===== src/rtl/prio_grant_enc.sv =====
// prio_grant_enc: registered 4-input priority encoder with request buffering.
// Pending requests are held in pend until granted. The grant index on o_idx
// is offered with a valid/ready handshake, and grants can follow each other
// on every cycle.
// Optional build macro PRIO_ENC_RR_EN selects round-robin priority.
// Without it, fixed priority is used and bit 3 is highest.
//
// state    | meaning
// ---------+--------------------------------------------------------------
// ST_IDLE  | nothing offered; the index is loaded from pend_next on each edge
// ST_VALID | o_idx offered and held until the handshake

module prio_grant_enc (
  input  logic       clk,
  input  logic       rst_n,
  input  logic [3:0] i_req,
  input  logic       i_clr,
  input  logic       i_idx_rdy,
  output logic [1:0] o_idx,
  output logic       o_idx_vld,
  output logic [3:0] o_pend,
  output logic       o_ovf
);

  typedef enum logic {
    ST_IDLE  = 1'b0,
    ST_VALID = 1'b1
  } state_t;

  state_t     r_state;
  logic [3:0] r_pend;
  logic [1:0] r_idx;
  logic       r_vld;
  logic       r_ovf;

  logic       w_hs;
  logic [3:0] w_served;
  logic [3:0] w_pend_nx;
  logic       w_ovf_set;
  logic [1:0] w_idx_nx;

`ifdef PRIO_ENC_RR_EN
  logic [1:0] r_last;
  logic [1:0] w_last_nx;

  // Search downward with wrap-around, starting just below lst.
  // This gives lst itself the lowest priority.
  function automatic logic [1:0] f_enc_rr(input logic [3:0] v, input logic [1:0] lst);
    logic [1:0] j;
    logic       found;
    f_enc_rr = 2'd0;
    found    = 1'b0;
    for (int k = 1; k <= 4; k++) begin
      j = lst - 2'(k);
      if (!found && v[j]) begin
        f_enc_rr = j;
        found    = 1'b1;
      end
    end
  endfunction
`else
  // Fixed priority: return the highest set bit, or 0 when v is empty.
  function automatic logic [1:0] f_enc_fixed(input logic [3:0] v);
    if (v[3])      f_enc_fixed = 2'd3;
    else if (v[2]) f_enc_fixed = 2'd2;
    else if (v[1]) f_enc_fixed = 2'd1;
    else           f_enc_fixed = 2'd0;
  endfunction
`endif

  // Next-state datapath: served bit, next pend value, overflow detection and next index.
  always_comb begin
    w_hs      = r_vld & i_idx_rdy;
    w_served  = w_hs ? (4'b0001 << r_idx) : 4'b0000;
    w_pend_nx = (r_pend & ~w_served) | i_req;
    w_ovf_set = |(i_req & r_pend & ~w_served);
`ifdef PRIO_ENC_RR_EN
    // Use the pointer as it will be after this edge, so that the grant just
    // made drops to the lowest priority immediately.
    w_last_nx = w_hs ? r_idx : r_last;
    w_idx_nx  = f_enc_rr(w_pend_nx, w_last_nx);
`else
    w_idx_nx  = f_enc_fixed(w_pend_nx);
`endif
  end

  // Grant FSM. pend, the index, valid and the sticky overflow flag are all registered.
  always_ff @(posedge clk or negedge rst_n) begin
    if (!rst_n) begin
      r_state <= ST_IDLE;
      r_pend  <= 4'b0000;
      r_idx   <= 2'd0;
      r_vld   <= 1'b0;
      r_ovf   <= 1'b0;
    end else if (i_clr) begin
      r_state <= ST_IDLE;
      r_pend  <= 4'b0000;
      r_idx   <= 2'd0;
      r_vld   <= 1'b0;
      r_ovf   <= 1'b0;
    end else begin
      r_pend <= w_pend_nx;
      if (w_ovf_set) r_ovf <= 1'b1;
      case (r_state)
        ST_IDLE: begin
          r_idx   <= w_idx_nx;
          r_vld   <= |w_pend_nx;
          r_state <= (|w_pend_nx) ? ST_VALID : ST_IDLE;
        end
        ST_VALID: begin
          // Hold the index while stalled. A newly arriving higher-priority
          // request only updates pend and does not preempt the offered index.
          if (w_hs) begin
            r_idx   <= w_idx_nx;
            r_vld   <= |w_pend_nx;
            r_state <= (|w_pend_nx) ? ST_VALID : ST_IDLE;
          end
        end
        default: r_state <= ST_IDLE;
      endcase
    end
  end

`ifdef PRIO_ENC_RR_EN
  // Round-robin pointer: records the most recently granted index.
  always_ff @(posedge clk or negedge rst_n) begin
    if (!rst_n)      r_last <= 2'd0;
    else if (i_clr)  r_last <= 2'd0;
    else if (w_hs)   r_last <= r_idx;
  end
`endif

  assign o_idx     = r_idx;
  assign o_idx_vld = r_vld;
  assign o_pend    = r_pend;
  assign o_ovf     = r_ovf;

endmodule


===== config.mk =====
export PLATFORM = asap7
export DESIGN_NAME = prio_grant_enc
export DESIGN_NICKNAME = d
export VERILOG_FILES = /design/src/rtl/prio_grant_enc.sv
export SDC_FILE = /design/constraint.sdc
export NUM_CORES = 1
export LEC_CHECK = 0
export BUFFER_PORTS_ARGS = -buffer_cell BUFx2_ASAP7_75t_R
export CORE_MARGIN = 0.75
export CORE_UTILIZATION = 40
export CORNER = TC
export CTS_CLUSTER_SIZE = 12
export DETAILED_ROUTE_END_ITERATION = 10
export PLACE_DENSITY = 0.67
export SLEW_MARGIN = 20
export SYNTH_ARGS = -nofsm -noshare
export SYNTH_HDL_FRONTEND = slang
export SYNTH_SLANG_ARGS = --single-unit

===== constraint.sdc =====
# times in ps, capacitances in fF
create_clock -name clk -period 230 [get_ports clk]
set_input_delay 46 -clock clk [delete_from_list [all_inputs] [get_ports clk]]
set_output_delay 46 -clock clk [all_outputs]
set_load 1 [all_outputs]

Word level (Yosys, flattened, before mapping)
Cells that the tools add are included.
- logic and storage cells: 34
- bits in registers: 9
- output and inout bits: 8
- input port bits: 8
- reduce and logical (&&, ||, !) cells: 3
- multiplexer cells: 17
- bitwise gates (word level): 7
- shift operators: 1
- equality and inequality tests: 1
- operators by type and width (operator ; number):
    4-bit bitwise AND ; 3
    1-bit two-way mux ; 8
    2-bit two-way mux ; 4
    4-bit two-way mux ; 2
    4-bit OR reduction ; 2
    4-bit NOT ; 1
    4-bit OR ; 1
    1-bit one-hot mux with 2 select lines ; 2
    2-bit one-hot mux with 2 select lines ; 1
    1-bit by 2-bit left shift with 4-bit output, first input constant ; 1
    3-bit by 2-bit != test with 1-bit output, second input constant ; 1
    2-bit nonzero test ; 1
    1-bit bitwise AND ; 1
    1-bit NOT ; 1

Depth between registers and ports, before layout
Gate-level depths: netlist of the first run.
- depth after elaboration: 11
- gate-level depth with buffers: 5
- gate-level depth less buffers: 5

Worst setup path after synthesis of the first run
OpenSTA, ideal clock, no wires.
- path type: flip-flop to flip-flop
- start: register r_vld, in the netlist o_idx_vld
- end: register r_idx[0], in the netlist o_idx[0]
- path buffers: 0
- setup slack: 0.7 ps
- data required time: 202.7 ps
- stages on the path, launching flop included: 6
- arrival: 202.0 ps
- library setup time: 27.3 ps
- clock period less this slack: 229.3 ps
- cells stage by stage: DFFASRHQNx1 -> INVx4 -> AND4x2 -> NOR2x1 -> OR4x1 -> AOI22x1
- cells in the longest elaborated chain, start to end: 11
- elaborated cells on any way between the ends: 12
- classes of those cells: 1 x eq/ne; 7 x mux; 4 x bitwise
- RTL lines (item ; line ; RTL):
    start: declaration ; 33 ; logic r_vld;
    start signal: assignment ; 107 ; r_vld <= |w_pend_nx;
    start signal: assignment ; 115 ; r_vld <= |w_pend_nx;
    1-bit bitwise AND * ; 73 ; w_hs = r_vld & i_idx_rdy;
    4-bit two-way mux ; 74 ; w_served = w_hs ? (4'b0001 << r_idx) : 4'b0000;
    4-bit NOT ; 75 ; w_pend_nx = (r_pend & ~w_served) | i_req;
    4-bit bitwise AND ; 75 ;
    4-bit OR ; 75 ;
    1-bit two-way mux ; 66 ; else if (v[1]) f_enc_fixed = 2'd1;
    2-bit two-way mux ; 65 ; else if (v[2]) f_enc_fixed = 2'd2;
    2-bit two-way mux ; 64 ; if (v[3]) f_enc_fixed = 2'd3;
    2-bit two-way mux ; 113 ; if (w_hs) begin
    2-bit one-hot mux with 2 select lines ; 104 ; case (r_state)
    2-bit two-way mux ; 95 ; end else if (i_clr) begin
    end signal: assignment ; 106 ; r_idx <= w_idx_nx;
    end signal: assignment ; 114 ; r_idx <= w_idx_nx;
    end: declaration ; 32 ; logic [1:0] r_idx;
Mark *: on every way between the ends. The rest lies on a longest branch, timed or not. The select of a mux whose other input is x is not followed.
A chain may end at the register's enable or synchronous reset.

Worst setup path after layout of the first run
Same ends and word-level chain as after synthesis.

==> results of run 1 <==
-- power by group --
part | switching (uW) | total (uW) | internal, uW
Sequential | 4.43 | 44.7 | 40.3
Combinational | 15.5 | 31.2 | 15.8
Clock | 15.5 | 33.1 | 17.6
Total | 35.4 | 109 | 73.6
-- worst paths after layout --
path / slack, ps / end / from / depth (start not counted)
worst max register to register: 9 / o_idx[0] / o_idx_vld / 5
worst max-delay path: 9 / o_idx[0] / o_idx_vld / 5
worst min-delay path: 3 / o_pend[1] / rst_n / 1
min in group clk: 28 / r_state / i_clr / 2
max in group asynchronous: 213 / o_idx[1] / rst_n / 1
worst min register to register: 76 / o_idx_vld / r_state / 2
-- state kept, by name, indices dropped and copies added, names as in the netlist --
register	flops
o_idx_vld	1
o_ovf	1
o_idx	2
r_state	1
o_pend	4
-- Yosys cell counts --
library cell  count  share of area
BUFx2             1         0.0095
AOI21x1           2          0.030
NAND2x1           1          0.011
TIEHIx1           1         0.0057
OA31x2            1          0.028
DFFASRHQNx1       9           0.44
INVx4             1          0.011
OA211x2           2          0.030
AND4x1            2          0.026
INVx2             2          0.015
OAI21x1           2          0.030
AOI221x1          1          0.026
NOR2x1            6          0.068
OR4x1             1          0.013
OR2x2             1          0.011
OR3x1             1          0.011
AO222x2           1          0.023
OA21x2            5          0.066
AOI22x1           1          0.019
AND3x4            1          0.026
AND2x2            1          0.011
INVx1            12          0.068
AND4x2            1          0.015
-- worst register-to-register path, stage by stage, from the launching register on --
cell,delay (ps)
DFFASRHQNx1,78
INVx4,16
AND4x2,39
NOR2x1,14
OR4x1,42
AOI22x1,16
-- kinds of logic (layout without fill, tap and decap cells) --
| kind of cell | Yosys count | count (layout) | share of synthesized area |
|---|---|---|---|
| buffers and inverters | 16 | 37 | 0.104 |
| and+or+nand+nor | 15 | 15 | 0.195 |
| DFF | 9 | 9 | 0.442 |
| other | 1 | 9 | 0.00567 |
| AOI/OAI and AO/OA | 15 | 15 | 0.253 |
-- layer usage --
layer  track usage  wire length (um)
M7               0                 0
M6               0                 0
M5          0.0282                 5
M4          0.0234                12
M3           0.104                66
M2           0.111                53
-- stage by stage --
step | setup slack, ps | total power, uW | util | cell area [um2]
after floorplan | 0.720 | 65.2 | - | 8.06
after global placement | 5.29 | 76.7 | 0.544 | 10.3
after detailed placement | 4.30 | 76.9 | 0.544 | 10.3
after CTS | 7.55 | 110 | 0.559 | 10.6
after global routing | 1.40 | 114 | 0.559 | 10.6
final | 8.51 | 109 | 0.559 | 10.6
-- layout make-up --
type / count / share of cell area
Sequential cell: 9 / 0.323
Inverter: 15 / 0.0690
Tie cell: 9 / 0.0372
Timing Repair Buffer: 18 / 0.128
Tap cell: 32 / 0.0883
Multi-Input combinational cell: 30 / 0.327
Clock buffer: 4 / 0.0276
==> qor.csv, run 1 <==
metric,value,unit
placed cells,113,
worst skew pair latency,38,ps
clk sink count,9,
Starting Density,0.408,
core outline area,18.9,um2
DP HPWL,114,um
most frequent cells in the layout,"BUFx2, INVx1, DFFASRHQNx1, TIEHIx1, NOR2x1",
critical path data required time,252,ps
fmax,4510,MHz
overall routing resource usage,0.0539,
RePlAce Congestion,0.490,
WL/cell,1.17,um
via count,596,
largest net degree at the start of global routing,10,
Critical-path top delay cell,DFFASRHQNx1,
Hold Crit Class,input port to async pin,
RSZ-0062 raised after global routing,false,
Port Buffers,15,
gr ovfl total,0,
Routed WL,137,um
final slew viol count,0,
nets@finish,94,
DIE AREA,34.7,um2
Hold Buf Count CTS,0,
crit path DAT,243,ps
fillers,118,
Syn Area/Cell,0.138,um2
Synth Register Bits,9,
die width,5.89,um
Post-DRT Antenna Nets,0,
TNS Setup,0,ps
chip height,5.89,um
Post-CTS Setup Repair Bufs,0,
family with the most delay on the worst path,simple AND/OR/NAND/NOR gates,
sequential cell area,3.41,um2
area delta synth->final,37.0,%
sequential area share after synthesis,0.442,
routed vias/inst,5.09,
Resize count post-CTS,0,
Syn. warnings,1,
ant diodes,0,
Root Driver,BUFx2,
drt drc,0,
DRT Pass-1 Iters,1,
WS Path Type,flop to flop,
vias in the first global route,549,
final worst path period need,221,ps
crit share post-route,0.963,
areal power density over the cells,10300,nW/um2
Starting DRT DRC Count,0,
final hold vios,0,
final setup vio count,0,
Post-Layout Cell Count,117,
run status,"finished, final reports clean",
CP bufs+invs,1,
max incr delay on CP,78,ps
CTS Buffer Depth,2,
Mapped Area,7.71,um2
share of post-route cells with drive strength above 1,0.447,
Syn Inst Count,56,
VDD IR-drop max,2650,uV
Setup Skew,2.52,ps
Cell variety after synth,23,
"commonest non-fill, non-tap cell in the layout",BUFx2,
slew at the pin closest to its max-slew limit,53.8,ps
CP max FO,4,
CTS tree,done,
clock slew at reported path FFs,18,ps
Max H-tree Level,1,
area occupied by multi-input gates,3.46,um2
Row Count,16,
# IOs,16,
total of max-cap violations,0,
Leak,0.00626,uW
startpoint types,flop,
CTS buffer count,3,
crit path cell chain,INVx4 > AND4x2 > NOR2x1 > OR4x1 > AOI22x1,
first-pass GRT wire length,226,um
Critical Path Sink Type,flop,
WHS,3.23,ps
Slew HR,0.832,
Note: power is estimated with default switching activity, not from simulation.
==> run 2: changes to the inputs <==
PLACE_DENSITY = 0.75   (was 0.67)
==> run 2 against run 1 <==
Total power shrank 0.59%. Die area stayed put. Worst setup slack worse by 2.2 ps. Clock power about the same. Sequential share of layout area increased by 0.27 points.
==> qor.csv, run 2 (synthesis results as in run 1) <==
metric,value,unit,change
run status,"finished, final reports clean",,
overall routing resource usage,0.0542,,+0.000300
CTS buffer count,3,,unchanged
areal power density over the cells,10300,nW/um2,+0.24%
core outline area,18.9,um2,unchanged
clk sink count,9,,unchanged
gr ovfl total,0,,unchanged
# IOs,16,,unchanged
final slew viol count,0,,unchanged
Leak,0.00616,uW,-1.6%
critical path data required time,253,ps,about the same
area occupied by multi-input gates,3.46,um2,unchanged
Row Count,16,,unchanged
total of max-cap violations,0,,unchanged
r2r endpoint,o_idx[1],,
Port Buffers,15,,unchanged
max FFs per register,4,,unchanged
WHS,2.77,ps,-0.456 ps
die width,5.89,um,unchanged
CTS tree,done,,
Setup Skew,2.04,ps,-0.475 ps
VDD IR-drop max,2340,uV,-12%
final hold vios,0,,unchanged
M3 Use GR,0.113,,+0.00952
DRT Pass-1 Iters,2,,+1
DIE AREA,34.7,um2,unchanged
crit path DAT,246,ps,+3 ps
sequential cell area,3.41,um2,unchanged
slew at the pin closest to its max-slew limit,55.1,ps,+1.30 ps
Starting DRT DRC Count,10,,+10
crit share post-route,0.973,,+0.00953
CP max FO,5,,+1
R2R setup slack,6,ps,-2 ps
DP HPWL,116,um,+2.0%
Resize count post-CTS,0,,unchanged
fillers,122,,+3.4%
Post-Layout Cell Count,116,,-0.85%
startpoint types,flop,,
Slew HR,0.828,,-0.00406
M2 wire length,48,um,-9.4%
placed cells,111,,-1.8%
final setup vio count,0,,unchanged
first-pass GRT wire length,233,um,+3.1%
"commonest non-fill, non-tap cell in the layout",BUFx2,,
nets@finish,93,,-1.1%
final worst path period need,224,ps,+2.19 ps
grt M2 use,0.108,,-0.00369
via count,593,,-0.50%
RePlAce Congestion,0.486,,-0.88%
Clock power frac,0.308,,+0.005
M4 Wirelength,10,um,-17%
ant diodes,0,,unchanged
most frequent cells in the layout,"BUFx2, INVx1, DFFASRHQNx1, TIEHIx1, NOR2x1",,
net switching power,35.6,uW,+0.40%
M3 wire length,68,um,+3.0%
WS Path Type,flop to flop,,
Starting Density,0.408,,unchanged
fin util,0.555,,-0.00463
Routed WL,134,um,-2.2%
share of post-route cells with drive strength above 1,0.440,,-0.00658
RSZ-0062 raised after global routing,false,,
clock slew at reported path FFs,18,ps,about the same
Pint,72.8,uW,-1.1%
share of total power in combinational logic,0.279,,-0.008
area delta synth->final,35.9,%,
Post-DRT Antenna Nets,0,,unchanged
routed vias/inst,5.11,,+0.35%
GRT M4 Usage,0.0210,,-0.00247
sequential share of power,0.413,,+0.003
vias in the first global route,597,,+8.7%
TNS Setup,0,ps,unchanged
Critical Path Sink Type,flop,,
Post-DP Area,10.1,um2,-1.7%
fin area,10.5,um2,-0.83%
Root Driver,BUFx2,,
largest net degree at the start of global routing,10,,unchanged
drt drc,0,,unchanged
reg2reg start,o_idx[0],,
worst skew pair latency,38,ps,about the same
fmax,4470,MHz,-0.98%
chip height,5.89,um,unchanged
busiest layer in global routing,M3,,
Worst R2R Path Depth,5,,unchanged
Hold Crit Class,input port to async pin,,
WL/cell,1.16,um,-1.3%
Max H-tree Level,1,,unchanged
switching part of the total,0.328,,+0.00322
CTS Buffer Depth,2,,unchanged
[run 2: through the flow]
stage          worst slack (ps)  power (uW)
6_report                   6.32         108
5_1_grt                    1.08         114
4_1_cts                    4.80         108
3_5_place_dp              0.972        75.1
3_3_place_gp               2.58        74.8
2_1_floorplan             0.720        65.2
[run 2: worst max-delay path by stage]
stage	end	cells past startpoint	slack, ps	startpoint
after floorplan	o_idx[0]	5	0.7	o_idx_vld
after global placement	o_idx[0]	5	3	o_idx[1]
after detailed placement	o_idx[1]	5	1	o_idx[0]
after CTS	o_idx[0]	5	5	o_idx[1]
after global routing	o_idx[0]	5	1	o_idx_vld
final	o_idx[1]	5	6	o_idx[0]
[run 2: power by group through the flow]
| stage | sequential, uW | clock [uW] | combinational (uW) |
|---|---|---|---|
| finish | 44.8 | 33.4 | 30.2 |
| global route | 45.2 | 36.1 | 32.3 |
| CTS | 44.9 | 34.0 | 29.4 |
| detailed placement | 45.8 | 0 | 29.4 |
| global placement | 45.6 | 0 | 29.3 |
| floorplan | 45.6 | 0 | 19.6 |
[run 2: repair_timing]
| action | in CTS | in global routing |
|---|---|---|
| setup buffers | 0 | 1 |
| hold buffers | 0 | 0 |
| setup endpoints to repair | 0 | 2 |
| hold endpoints to repair | 0 | 0 |
[run 2: area by class of cell]
cell class / count / share of cell area
timing repair buffer: 17 / 0.121
clock buffer: 4 / 0.0278
tap: 32 / 0.0890
tie: 9 / 0.0376
multi-input combinational: 30 / 0.330
sequential: 9 / 0.325
inverter: 15 / 0.0695
[run 2: layer usage]
metal	up-vias	share of wire
M7	-	0
M6	0	0
M5	0	0.045
M4	13	0.075
M3	31	0.51
M2	318	0.36
M1	231	-
[run 2: critical path, cell delays in order, from the launching register on]
cell         delay, ps
DFFASRHQNx1         77
OR2x2               31
OA31x2              30
OAI21x1             15
OA211x2             42
AOI21x1             13
==> run 3: changes to the inputs <==
ABC_AREA = 1   (was unset)
==> run 3 against run 2 <==
First-iteration DRC count shrank 50%. Critical path type unchanged. Synthesized area rose by 0.38%. Register-to-register slack better by 6 ps. Largest power group unchanged. Cell area up 0.97%. Combinational power rose by 45%. Sequential share of layout area down 0.31 points. Maximum frequency rose by 2.8%. Clock power about the same. Highest routed layer unchanged. Die area up 0.27%. Utilization up 0.54 points.
==> qor.csv, run 3 <==
metric,value,unit,change
chip height,5.90,um,+0.14%
Slew HR,0.801,,-0.0267
"commonest non-fill, non-tap cell in the layout",BUFx2,,
run status,"finished, final reports clean",,
adder-cell share of the synthesized area,0,,unchanged
asr flop ratio synth,1.00,,unchanged
largest cells by area after synthesis,"DFFASRHQNx1, AOI21x1, NOR2x2",,
final worst path period need,218,ps,-6.15 ps
Starting Density,0.410,,+0.00153
WL/cell,1.08,um,-6.8%
via count,528,,-11%
XOR/XNOR Fraction of Synth Area,0,,unchanged
Cell variety after synth,17,,-26%
drt drc,0,,unchanged
largest net degree at the start of global routing,10,,unchanged
worst skew pair latency,39,ps,about the same
fin area,10.6,um2,+0.97%
Pint,80.4,uW,+10%
sequential area share after synthesis,0.441,,-0.00167
Setup Skew,2.06,ps,+0.0208 ps
vias in the first global route,568,,-4.9%
Port Buffers,15,,unchanged
fin util,0.560,,+0.00540
share of post-route cells with drive strength above 1,0.395,,-0.0451
gr ovfl total,0,,unchanged
Hold Crit Class,input port to async pin,,
Mapped Area,7.74,um2,+0.38%
RSZ-0062 raised after global routing,false,,
clk sink count,9,,unchanged
crit path DAT,238,ps,-8 ps
total of max-cap violations,0,,unchanged
slew at the pin closest to its max-slew limit,63.6,ps,+8.55 ps
net switching power,44.9,uW,+26%
CTS Buffer Depth,2,,unchanged
fillers,106,,-13%
core outline area,18.9,um2,unchanged
Overall Power,125,uW,+16%
ant diodes,0,,unchanged
final slew viol count,0,,unchanged
top-area cell type share of the netlist area,0.441,,-0.00167
DIE AREA,34.8,um2,+0.27%
max FFs per register,4,,unchanged
Resize count post-CTS,0,,unchanged
areal power density over the cells,11800,nW/um2,+14%
final hold vios,0,,unchanged
Synth top cells by count,"INVx1, DFFASRHQNx1, NOR2x1",,
overall routing resource usage,0.0532,,-0.00103
Syn Area/Cell,0.136,um2,-1.4%
top-count cell post-synth,INVx1,,
share of total power in combinational logic,0.349,,+0.070
CTS tree,done,,
sequential share of power,0.383,,-0.030
clock slew at reported path FFs,18,ps,about the same
VDD IR-drop max,2390,uV,+2.2%
Routed WL,127,um,-5.2%
CTS buffer count,3,,unchanged
switching part of the total,0.358,,+0.0299
fmax,4600,MHz,+2.8%
most frequent cells in the layout,"BUFx2, INVx1, DFFASRHQNx1, TIEHIx1, NOR2x1",,
Compound-Gate Fraction of Synth Area,0.158,,-0.0951
WHS,3.26,ps,+0.486 ps
WS Path Type,flop to flop,,
routed vias/inst,4.47,,-12%
Root Driver,BUFx2,,
die width,5.90,um,+0.14%
CP max FO,4,,-1
# IOs,16,,unchanged
first-pass GRT wire length,220,um,-5.6%
"Top FF cell, synth",DFFASRHQNx1,,
Syn Inst Count,57,,+1.8%
nets@finish,95,,+2.2%
Post-DRT Antenna Nets,0,,unchanged
Syn. warnings,1,,unchanged
post-synthesis simple-gate area fraction,0.284,,+0.0897
Starting DRT DRC Count,5,,-5
Critical Path Sink Type,flop,,
DRT Pass-1 Iters,2,,unchanged
largest family of logic cells by synthesized area,simple AND/OR/NAND/NOR gates,,
Yosys top cell by area,DFFASRHQNx1,,
area delta synth->final,36.7,%,
final setup vio count,0,,unchanged
startpoint types,flop,,
Row Count,16,,unchanged
Clock power frac,0.268,,-0.040
Post-DP Area,10.1,um2,+0.43%
Leak,0.00633,uW,+2.7%
Synth Register Bits,9,,unchanged
RePlAce Congestion,0.490,,+0.89%
TNS Setup,0,ps,unchanged
Hold Buf Count CTS,0,,unchanged
DP HPWL,109,um,-5.6%
crit share post-route,0.946,,-0.0267
critical path data required time,251,ps,-2 ps
Max H-tree Level,1,,unchanged
[run 3: what timing repair did]
action | in CTS | in global routing
setup buffers | 0 | 1
hold endpoints to repair | 0 | 0
setup endpoints to repair | 0 | 4
[run 3: stage by stage]
stage               worst slack (ps)  cells
global route                    1.98    118
detailed placement              4.27    113
CTS                             3.99    117
floorplan                       11.9     65
finish                          12.5    118
global placement                4.71    113
[run 3: worst max-delay path, stage by stage (launching register included)]
cell         delay [ps]
DFFASRHQNx1          84
AND2x2               34
AO21x1               24
AOI21x1              22
NOR2x2               19
NAND2x1              15
[run 3: final cells by class]
cell class	count	area, um2	share of cell area
Multi-Input combinational cell	32	3.43	0.324
Sequential cell	9	3.41	0.322
Timing Repair Buffer	18	1.41	0.134
Tap cell	32	0.933	0.0882
Inverter	14	0.714	0.0675
Tie cell	9	0.394	0.0372
Clock buffer	4	0.292	0.0275
[run 3: logic make-up (layout without fill, tap and decap cells)]
family                 Yosys count  in the layout
AND/OR/NAND/NOR                 21             21
other                            1              9
flip-flops                       9              9
buffers and inverters           15             36
AO/OA/AOI/OAI                   11             11
[run 3: layer usage]
metal | GRT usage | wire length, um | up-vias
M4 | 0.0197 | 9 | 14
M3 | 0.104 | 62 | 29
M6 | 0 | 0 | 0
M5 | 0.0385 | 8 | 0
M1 | - | - | 216
M7 | 0 | 0 | -
M2 | 0.101 | 46 | 269
[run 3: power by group through the flow]
stage	clock (uW)	combinational, uW	sequential, uW
detailed placement	0	39.9	50.8
floorplan	0	28.5	50.1
global route	36.1	46.4	48.3
CTS	34.3	40.1	49.8
global placement	0	39.9	50.5
finish	33.5	43.8	48.0
[run 3: final timing paths]
check / from / endpoint / slack (ps) / depth (start not counted)
setup / recovery: o_idx[1] / r_state / 12 / 5
max in group asynchronous: rst_n / o_pend[2] / 212 / 1
setup reg to reg: o_idx[1] / r_state / 12 / 5
hold reg to reg: o_ovf / o_ovf / 73 / 2
min in group clk: i_clr / o_ovf / 28 / 2
hold / removal: rst_n / r_state / 3 / 1
